$ cat src/rtl/cnn_ctrl_pkg.sv
// Shared types and constants for the CNN layer sequencer.
// Latency: n/a (declarations only).
// Backpressure: n/a.
package cnn_ctrl_pkg;

    // Sequencer states; FAULT is only left through reset.
    typedef enum logic [2:0] {
        ST_IDLE  = 3'd0,
        ST_CHECK = 3'd1,
        ST_WAIT  = 3'd2,
        ST_NEXT  = 3'd3,
        ST_FAULT = 3'd4
    } state_t;

    // err_code encodings
    localparam logic [1:0] ERR_NONE    = 2'd0;
    localparam logic [1:0] ERR_TIMEOUT = 2'd1;
    localparam logic [1:0] ERR_STALE   = 2'd2;

    // Default per-layer WAIT budget in cycles
    localparam int DEFAULT_TIMEOUT = 1048576;

endpackage

$ cat src/rtl/layer_watchdog.sv
// Per-layer WAIT cycle counter with an expiry flag at TIMEOUT-1.
// Latency: count updates one cycle after clear/enable; expired is decoded from the count register.
// Backpressure: none; the sequencer decides when to count and when to clear.
//
// Ports:
//   i_clock, i_reset : clock and synchronous active-high reset
//   i_clear          : zero the count (takes priority over enable)
//   i_enable         : advance the count by one
//   o_count          : current count
//   o_expired        : count has reached TIMEOUT-1
module layer_watchdog
    import cnn_ctrl_pkg::*;
#(
    parameter int TIMEOUT = DEFAULT_TIMEOUT,
    parameter int CW      = $clog2(TIMEOUT + 1)
) (
    input  logic          i_clock,
    input  logic          i_reset,
    input  logic          i_clear,
    input  logic          i_enable,
    output logic [CW-1:0] o_count,
    output logic          o_expired
);

    logic [CW-1:0] r_count;

    always_ff @(posedge i_clock) begin
        if (i_reset) begin
            r_count <= '0;
        end else if (i_clear) begin
            r_count <= '0;
        end else if (i_enable) begin
            r_count <= r_count + CW'(1);
        end
    end

    assign o_count   = r_count;
    assign o_expired = (r_count == CW'(TIMEOUT - 1));

endmodule

$ cat src/rtl/cnn_layer_sequencer.sv
// Starts each layer engine in turn, strobes capture on its done, and flags hangs or stale done levels.
// Latency: run->start 2 edges; done sampled->capture 1 edge; capture->next start 2 edges; all outputs registered.
// Backpressure: none; engines are held by a level start, abort/reset drop start to release them.
//
// Ports:
//   i_clock, i_reset  : clock and synchronous active-high reset
//   i_run, i_abort    : chain request (sampled in IDLE) and abort (wins over run)
//   i_layer_done      : per-engine done levels, possibly stale-high
//   o_layer_start     : per-engine start levels, at most one high
//   o_capture_en      : one-cycle strobe latching layer i's output
//   o_busy, o_done    : chain in progress / sticky completion
//   o_error, o_err_code, o_err_layer : sticky fault, its cause and layer
//   o_layer_cycles    : WAIT cycle count of the last completed layer
module cnn_layer_sequencer
    import cnn_ctrl_pkg::*;
#(
    parameter int  NUM_LAYERS = 4,
    parameter int  TIMEOUT    = DEFAULT_TIMEOUT,
    parameter int  CW         = $clog2(TIMEOUT + 1),
    localparam int IW         = (NUM_LAYERS > 1) ? $clog2(NUM_LAYERS) : 1
) (
    input  logic                  i_clock,
    input  logic                  i_reset,
    input  logic                  i_run,
    input  logic                  i_abort,
    input  logic [NUM_LAYERS-1:0] i_layer_done,
    output logic [NUM_LAYERS-1:0] o_layer_start,
    output logic [NUM_LAYERS-1:0] o_capture_en,
    output logic                  o_busy,
    output logic                  o_done,
    output logic                  o_error,
    output logic [1:0]            o_err_code,
    output logic [IW-1:0]         o_err_layer,
    output logic [CW-1:0]         o_layer_cycles
);

    state_t                r_state;
    logic [IW-1:0]         r_idx;
    logic [NUM_LAYERS-1:0] r_layer_start;
    logic [NUM_LAYERS-1:0] r_capture_en;
    logic                  r_busy;
    logic                  r_done;
    logic                  r_error;
    logic [1:0]            r_err_code;
    logic [IW-1:0]         r_err_layer;
    logic [CW-1:0]         r_layer_cycles;

    state_t                w_state_nxt;
    logic [IW-1:0]         w_idx_nxt;
    logic [NUM_LAYERS-1:0] w_layer_start_nxt;
    logic [NUM_LAYERS-1:0] w_capture_en_nxt;
    logic                  w_busy_nxt;
    logic                  w_done_nxt;
    logic                  w_error_nxt;
    logic [1:0]            w_err_code_nxt;
    logic [IW-1:0]         w_err_layer_nxt;
    logic [CW-1:0]         w_layer_cycles_nxt;

    logic                  w_wd_clear;
    logic                  w_wd_enable;
    logic [CW-1:0]         w_cyc;
    logic                  w_expired;

    // Only the current layer's done matters; earlier engines keep theirs high.
    logic                  w_cur_done;
    logic                  w_last;
    logic [NUM_LAYERS-1:0] w_sel;

    assign w_cur_done = i_layer_done[r_idx];
    assign w_last     = (r_idx == IW'(NUM_LAYERS - 1));
    assign w_sel      = NUM_LAYERS'(1) << r_idx;

    layer_watchdog #(
        .TIMEOUT (TIMEOUT),
        .CW      (CW)
    ) u_watchdog (
        .i_clock   (i_clock),
        .i_reset   (i_reset),
        .i_clear   (w_wd_clear),
        .i_enable  (w_wd_enable),
        .o_count   (w_cyc),
        .o_expired (w_expired)
    );

    // State and output registers
    always_ff @(posedge i_clock) begin
        if (i_reset) begin
            r_state        <= ST_IDLE;
            r_idx          <= '0;
            r_layer_start  <= '0;
            r_capture_en   <= '0;
            r_busy         <= 1'b0;
            r_done         <= 1'b0;
            r_error        <= 1'b0;
            r_err_code     <= ERR_NONE;
            r_err_layer    <= '0;
            r_layer_cycles <= '0;
        end else begin
            r_state        <= w_state_nxt;
            r_idx          <= w_idx_nxt;
            r_layer_start  <= w_layer_start_nxt;
            r_capture_en   <= w_capture_en_nxt;
            r_busy         <= w_busy_nxt;
            r_done         <= w_done_nxt;
            r_error        <= w_error_nxt;
            r_err_code     <= w_err_code_nxt;
            r_err_layer    <= w_err_layer_nxt;
            r_layer_cycles <= w_layer_cycles_nxt;
        end
    end

    // Next-state logic; abort outranks every other transition it can see.
    always_comb begin
        w_state_nxt = r_state;
        case (r_state)
            ST_IDLE: begin
                if (i_run && !i_abort) w_state_nxt = ST_CHECK;
            end
            ST_CHECK: begin
                if (i_abort)         w_state_nxt = ST_IDLE;
                else if (w_cur_done) w_state_nxt = ST_FAULT;
                else                 w_state_nxt = ST_WAIT;
            end
            ST_WAIT: begin
                // done beats a timeout landing on the same edge
                if (i_abort)         w_state_nxt = ST_IDLE;
                else if (w_cur_done) w_state_nxt = ST_NEXT;
                else if (w_expired)  w_state_nxt = ST_FAULT;
            end
            ST_NEXT: begin
                if (i_abort || w_last) w_state_nxt = ST_IDLE;
                else                   w_state_nxt = ST_CHECK;
            end
            ST_FAULT: begin
                w_state_nxt = ST_FAULT;
            end
            default: begin
                w_state_nxt = ST_IDLE;
            end
        endcase
    end

    // Next values of the registered outputs and watchdog controls
    always_comb begin
        w_idx_nxt          = r_idx;
        w_layer_start_nxt  = r_layer_start;
        w_capture_en_nxt   = '0;
        w_busy_nxt         = r_busy;
        w_done_nxt         = r_done;
        w_error_nxt        = r_error;
        w_err_code_nxt     = r_err_code;
        w_err_layer_nxt    = r_err_layer;
        w_layer_cycles_nxt = r_layer_cycles;
        w_wd_clear         = 1'b0;
        w_wd_enable        = 1'b0;
        case (r_state)
            ST_IDLE: begin
                if (i_run && !i_abort) begin
                    w_idx_nxt  = '0;
                    w_busy_nxt = 1'b1;
                    w_done_nxt = 1'b0;
                end
            end
            ST_CHECK: begin
                if (i_abort) begin
                    w_layer_start_nxt = '0;
                    w_busy_nxt        = 1'b0;
                end else if (w_cur_done) begin
                    // Engine has no reset: a done already high here is left over.
                    w_layer_start_nxt = '0;
                    w_busy_nxt        = 1'b0;
                    w_error_nxt       = 1'b1;
                    w_err_code_nxt    = ERR_STALE;
                    w_err_layer_nxt   = r_idx;
                end else begin
                    w_layer_start_nxt = w_sel;
                    w_wd_clear        = 1'b1;
                end
            end
            ST_WAIT: begin
                if (i_abort) begin
                    w_layer_start_nxt = '0;
                    w_busy_nxt        = 1'b0;
                end else if (w_cur_done) begin
                    w_capture_en_nxt   = w_sel;
                    w_layer_cycles_nxt = w_cyc;
                end else if (w_expired) begin
                    w_layer_start_nxt = '0;
                    w_busy_nxt        = 1'b0;
                    w_error_nxt       = 1'b1;
                    w_err_code_nxt    = ERR_TIMEOUT;
                    w_err_layer_nxt   = r_idx;
                end else begin
                    w_wd_enable = 1'b1;
                end
            end
            ST_NEXT: begin
                w_layer_start_nxt = '0;
                if (i_abort) begin
                    w_busy_nxt = 1'b0;
                end else if (w_last) begin
                    w_done_nxt = 1'b1;
                    w_busy_nxt = 1'b0;
                end else begin
                    w_idx_nxt = r_idx + IW'(1);
                end
            end
            default: begin
                w_layer_start_nxt = '0;
                w_busy_nxt        = 1'b0;
            end
        endcase
    end

    assign o_layer_start  = r_layer_start;
    assign o_capture_en   = r_capture_en;
    assign o_busy         = r_busy;
    assign o_done         = r_done;
    assign o_error        = r_error;
    assign o_err_code     = r_err_code;
    assign o_err_layer    = r_err_layer;
    assign o_layer_cycles = r_layer_cycles;

endmodule

$ cat config.mk
export PLATFORM = ihp-sg13g2
export DESIGN_NAME = cnn_layer_sequencer
export DESIGN_NICKNAME = d
export VERILOG_FILES = /design/src/rtl/cnn_ctrl_pkg.sv /design/src/rtl/layer_watchdog.sv /design/src/rtl/cnn_layer_sequencer.sv
export SDC_FILE = /design/constraint.sdc
export NUM_CORES = 1
export LEC_CHECK = 0
export BUFFER_PORTS_ARGS = -buffer_cell sg13g2_buf_4
export CAP_MARGIN = 20
export CORE_MARGIN = 22
export CORE_UTILIZATION = 28
export CTS_CLUSTER_DIAMETER = 120
export DETAILED_ROUTE_END_ITERATION = 12
export PLACE_DENSITY_LB_ADDON = 0.08
export SLEW_MARGIN = 20
export SYNTH_ARGS = -nofsm -noshare
export SYNTH_HDL_FRONTEND = slang
export SYNTH_SLANG_ARGS = --single-unit
$ cat constraint.sdc
create_clock -name i_clock -period 3.3 [get_ports i_clock]
set_clock_uncertainty 0.2 [all_clocks]
set_input_delay 0.66 -clock i_clock [delete_from_list [all_inputs] [get_ports i_clock]]
set_output_delay 0.66 -clock i_clock [all_outputs]
set_load 0.03 [all_outputs]
==> results of run 1 <==
kinds of logic (layout without fill, tap and decap cells):
kind of cell | after synthesis | count (layout) | share of synthesized area, %
buf+inv | 33 | 94 | 5.34
other cells | 1 | 62 | 0.132
mux | 4 | 4 | 1.68
compound gates | 73 | 73 | 12.3
flops | 62 | 62 | 55.2
simple gates | 145 | 145 | 23.8
xor+xnor | 6 | 6 | 1.58
where the power goes:
part	total (µW)	internal (µW)	switching [µW]
clock network	1000	726	275
registers	1020	1020	1.57
logic	36.8	11.1	25.6
registers in the layout, indices dropped and copies added (netlist names):
register	cells
r_state	3
o_capture_en	4
o_layer_start	4
o_layer_cycles	21
o_busy	1
r_idx	2
o_err_layer	2
o_error	1
u_watchdog.o_count	21
o_err_code	2
o_done	1
metrics by stage:
stage | hold slack [ns] | total power (µW) | cells
CTS | 0.0959 | 2080 | 446
floorplan | 0.0757 | 1050 | 385
finish | 0.0898 | 2060 | 446
detailed placement | 0.0867 | 1070 | 427
global route | 0.107 | 2120 | 446
global placement | 0.0902 | 1070 | 427
final cells by class:
type,instances,area [µm²],share of cell area [%]
repair buffers,62,762,10.5
tie cells,62,450,6.21
inverters,13,70.8,0.977
clock buffers,17,749,10.3
clock inverters,2,10.9,0.150
flip-flops and latches,62,3040,41.9
multi-input cells,228,2160,29.9
worst max-delay path by stage:
stage / endpoint / depth (start not counted) / start
floorplan: u_watchdog.o_count[17] / 7 / i_layer_done[3]
global placement: u_watchdog.o_count[8] / 7 / i_layer_done[1]
detailed placement: u_watchdog.o_count[4] / 7 / i_layer_done[1]
CTS: u_watchdog.o_count[4] / 7 / i_layer_done[1]
global route: o_err_layer[1] / 5 / u_watchdog.o_count[14]
finish: u_watchdog.o_count[4] / 7 / i_layer_done[1]
cell usage in the layout, fill, tap and decap left out, types with 2 or more instances in the layout:
cell and count:
nand2_1 52, buf_1 19, buf_16 16, or3_1 14
mux2_1 3, a21oi_1 48, inv_1 15, nand4_1 6
nor2b_1 4, nand3b_1 2, nand2b_1 8, xor2_1 3
o21ai_1 20, nor4_1 4, xnor2_1 3, tiehi 62
nor2_1 17, or2_1 2, and2_1 5, a22oi_1 4
nand3_1 11, and3_1 3, nor3_1 11, dfrbpq_1 62
buf_4 43
routing by layer:
layer | wire length, µm | GRT usage (%) | share of wire [%]
Metal2 | 5540 | 10.8 | 54
Metal3 | 4620 | 7.17 | 45
Metal4 | 68 | 0 | 0.66
Metal5 | 0 | 0 | 0
worst max-delay path, cell delays in order:
cell	delay [ns]
buf_4	0.06
mux4_1	0.23
nor4_2	0.33
o21ai_1	0.22
buf_1	0.19
or3_1	0.17
a21oi_1	0.07
==> out/metrics.yaml, run 1 <==
run_status:
  status: "complete, but fails checks"
  failed_checks: "fanout limit"
place:
  hpwlAfterDp_um: 7740
  place_congestion: 0.484
  portBuffers: 43
  place_area_um2: 6480
  place_ws_ns: 1.03
synth:
  ys_seq_area_share_pct: 55.2
  syn-cell-area_um2: 5500
  syn_inst: 324
  synth_common_cells: "62 x dfrbpq_1, 52 x nand2_1, 48 x a21oi_1"
  avgSynthCellArea_um2: 17.0
  synthTopCellsByArea: "dfrbpq_1 55%, a21oi_1 7.9%, nand2_1 6.9%"
  synth_largest_area_cell: "dfrbpq_1"
  yosys.cell_types.count: 34
  synth_top_area_share_pct: 55.2
  yosys_warnings: 1
  synth_ff_type: "dfrbpq_1"
  ys_seq_elements: 62
  yosysMostFrequentCell: "dfrbpq_1"
power:
  p_per_area_nw_per_um2: 284
  peakVddDrop_mv: 3.68
  leakage_uw: 0.769
clocking:
  cts_max_level: 4
  cts.sinks: 62
  clkLatencyLatePin_ns: 0.29
  cts_buffers: 17
  clk_path_buf_depth: 2
  cts_tree: "done"
  postCtsHoldBufs: 0
  clkTransAtPathRegs_ns: 0.03
  cts_root_buf: "buf_8"
  postCtsSetupBuffers: 0
  cts_resized: 0
sta:
  maxSlewViolCount: 0
  final_hold_viol_count: 0
  worst_slew_pin_slew_ns: 0.452
  finalSetupViolations: 0
  fin_crit_sh_pct: 59.4
  maxSlewHeadroom_pct: 82.0
  worst_slack_ns: 1.34
  fmax_mhz: 511
  rsz0062_at_grt: "false"
  drv_fanout: 1
  tns_ns: 0
  post-route-min-period_ns: 1.96
die:
  taps: 0
  die_h_um: 184
  initial_utilization_pct: 29.0
  pin_count: 44
  die_area_um2: 33900
  core_area_um2: 19000
  die_x_um: 184
  fp-row-count: 36
grt:
  antenna_found_initial: 0
  grt_first_pass_wirelength_um: 16400
  grt_usage_pct: 4.39
  grt_pass1_vias: 2622
  grt_max_degree: 17
  grt-ovfl-total: 0
min_path:
  hold_path_class: "register to register"
  min-delay-start: "o_error"
  min_to: "o_error"
  min_path_cells: 2
route:
  vias: 2419
  remaining_drc_errors: 0
  routedWlPerCell_um: 22.9
  wl_um: 10200
  ant_nets: 0
  drt_pass1_iterations: 4
  drtIter0Drc: 71
  vias_per_cell: 5.42
setup_path:
  crit_arrival_ns: 1.92
  worst_ep_required_time_ns: 3.26
  r2r_start: "u_watchdog.o_count[14]"
  critPathMaxFanout: 8
  reg2regPathDepth: 5
  cp-start-kind: "input pin"
  rrSetupSlack_ns: 1.43
  crit_type: "input pin to register"
  timing.rr.end: "o_err_layer[0]"
  endpoint_kind: "register"
final_layout:
  fillers: 1231
  fin_util_pct: 38.1
  fin_nets: 454
  drive_gt1_share_pct: 14.3
  syn_to_final_growth_pct: 31.7
  antenna_cells: 0
  final_area_um2: 7240
flow_run:
  timing.max_cap.violations: 0
Note: power is estimated with default switching activity, not from simulation.
==> run 2, diff against run 1 <==
==> constraint.sdc (replaced) <==
create_clock -name i_clock -period 2 [get_ports i_clock]
set_clock_uncertainty 0.2 [all_clocks]
set_input_delay 0.4 -clock i_clock [delete_from_list [all_inputs] [get_ports i_clock]]
set_output_delay 0.4 -clock i_clock [all_outputs]
set_load 0.03 [all_outputs]
==> out/metrics.yaml, run 2 (synthesized netlist as in run 1, its figures left out) <==
setup_path:
  endpoint_kind: "register"
  rrSetupSlack_ns: 0.36  # -1.07 ns
  crit_chain: "mux4_1, nor4_2, o21ai_1, buf_1, or3_1, a21oi_1"
  reg2regPathDepth: 6  # +1
  cp_num_buf_inv: 1  # -1
  cp-start-kind: "register"
  crit_arrival_ns: 1.61  # -0.31 ns
  worst_ep_required_time_ns: 1.96  # -1.30 ns
  critPathSlowestCell: "mux4_1"
  critPathMaxFanout: 8  # unchanged
  path_depth: 6  # -1
  crit_type: "register to register"
  max_stage_delay_ns: 0.33  # about the same
  critPathTopFamily: "simple AND/OR/NAND/NOR gates"
clocking:
  cts_buffers: 17  # unchanged
  postCtsHoldBufs: 0  # unchanged
  cts_root_buf: "buf_8"
  clk_path_buf_depth: 2  # unchanged
  cts_tree: "done"
  cts.sinks: 62  # unchanged
  clkLatencyLatePin_ns: 0.29  # about the same
  cts_max_level: 4  # unchanged
  clkTransAtPathRegs_ns: 0.03  # about the same
  cts_resized: 0  # unchanged
  postCtsSetupBuffers: 0  # unchanged
die:
  die_h_um: 184  # unchanged
  die_area_um2: 33900  # unchanged
  die_x_um: 184  # unchanged
  initial_utilization_pct: 29.0  # unchanged
  taps: 0  # unchanged
  fp-row-count: 36  # unchanged
  core_area_um2: 19000  # unchanged
  pin_count: 44  # unchanged
final_layout:
  drive_gt1_share_pct: 14.6  # +0.28 points
  fillers: 1215  # -1.3%
  instances_no_fill: 458  # +2.7%
  fin_nets: 466  # +2.6%
  antenna_cells: 0  # unchanged
  syn_to_final_growth_pct: 34.1
  layout_common_cells: "62 x dfrbpq_1, 62 x tiehi, 52 x nand2_1, 48 x a21oi_1, 43 x buf_4"
grt:
  antenna_found_initial: 0  # unchanged
  grt_first_pass_wirelength_um: 16500  # +0.40%
  grt_usage_pct: 4.43  # +0.038 points
  grt-ovfl-total: 0  # unchanged
  grt_pass1_vias: 2638  # +0.61%
  grt_max_degree: 17  # unchanged
sta:
  tns_ns: 0  # unchanged
  drv_fanout: 1  # unchanged
  fmax_mhz: 609
  finalSetupViolations: 0  # unchanged
  post-route-min-period_ns: 1.64
  worst_slew_pin_slew_ns: 0.291  # -0.161 ns
  fin_crit_sh_pct: 82.1
  maxSlewHeadroom_pct: 88.4  # +6.4 points
  rsz0062_at_grt: "false"
  maxSlewViolCount: 0  # unchanged
  final_hold_viol_count: 0  # unchanged
power:
  leakage_uw: 0.764  # -0.68%
  p_per_area_nw_per_um2: 462  # +62%
  peakVddDrop_mv: 2.45  # -34%
place:
  place_congestion: 0.490  # +1.2%
  hpwlAfterDp_um: 7980  # +3.1%
  dp.cells: 439  # +2.8%
  portBuffers: 43  # unchanged
route:
  routedWlPerCell_um: 22.4  # -2.5%
  drtIter0Drc: 74  # +4.2%
  metal4_length_um: 94  # +38%
  wl_metal3_um: 4750  # +2.9%
  drt_pass1_iterations: 4  # unchanged
  remaining_drc_errors: 0  # unchanged
  wl_um: 10200  # +0.12%
  metal2Wirelength_um: 5390  # -2.7%
  ant_nets: 0  # unchanged
  vias_per_cell: 5.38  # -0.73%
  vias: 2466  # +1.9%
run_status:
  failed_checks: "fanout limit"
  status: "complete, but fails checks"
min_path:
  min_path_cells: 2  # unchanged
  hold_path_class: "register to register"
flow_run:
  timing.max_cap.violations: 0  # unchanged
## run 2: cell count changes in the layout (fill, tap and decap cells not counted), sizes merged
cell	delta
buf	+12
## run 2: layer usage
layer	share of wire [%]	up-vias	track usage [%]
Metal1	-	1383	-
Metal2	53	1072	10.6
Metal3	46	11	7.48
Metal4	0.92	0	0
Metal5	0	-	0
## run 2: area by class of cell
| type | count | area (µm²) | area share (%) |
|---|---|---|---|
| clock inverter | 2 | 10.9 | 0.147 |
| clock buffer | 17 | 749 | 10.2 |
| multi-input combinational | 228 | 2160 | 29.3 |
| inverter | 13 | 70.8 | 0.959 |
| tie | 62 | 450 | 6.10 |
| sequential | 62 | 3040 | 41.2 |
| timing repair buffer | 74 | 898 | 12.2 |
## run 2: worst paths after layout
check | startpoint | to
max | r_idx[1] | u_watchdog.o_count[5]
min | o_done | o_done
max reg2reg | r_idx[1] | u_watchdog.o_count[5]
min reg2reg | o_done | o_done
## run 2: worst register-to-register path: stages (launching register included)
cell      delay (ns)
dfrbpq_1        0.20
mux4_1          0.33
nor4_2          0.21
o21ai_1         0.14
buf_1           0.17
or3_1           0.17
a21oi_1         0.08
## run 2: power breakdown
part           internal, µW  switching, µW
Clock                  1200            453
Sequential             1680           2.59
Combinational          24.9           43.2
## run 2: metrics by stage
step                area [µm²]  total power [µW]  util (%)  hold slack [ns]  setup slack, ns
floorplan                 5950              1740         -           0.0757            0.323
CTS                       7380              3450      38.8           0.0973            0.342
detailed placement        6620              1770      34.8           0.0883            0.130
global route              7380              3520      38.8            0.114            0.254
global placement          6620              1770      34.8           0.0855            0.150
finish                    7380              3410      38.8           0.0911            0.358
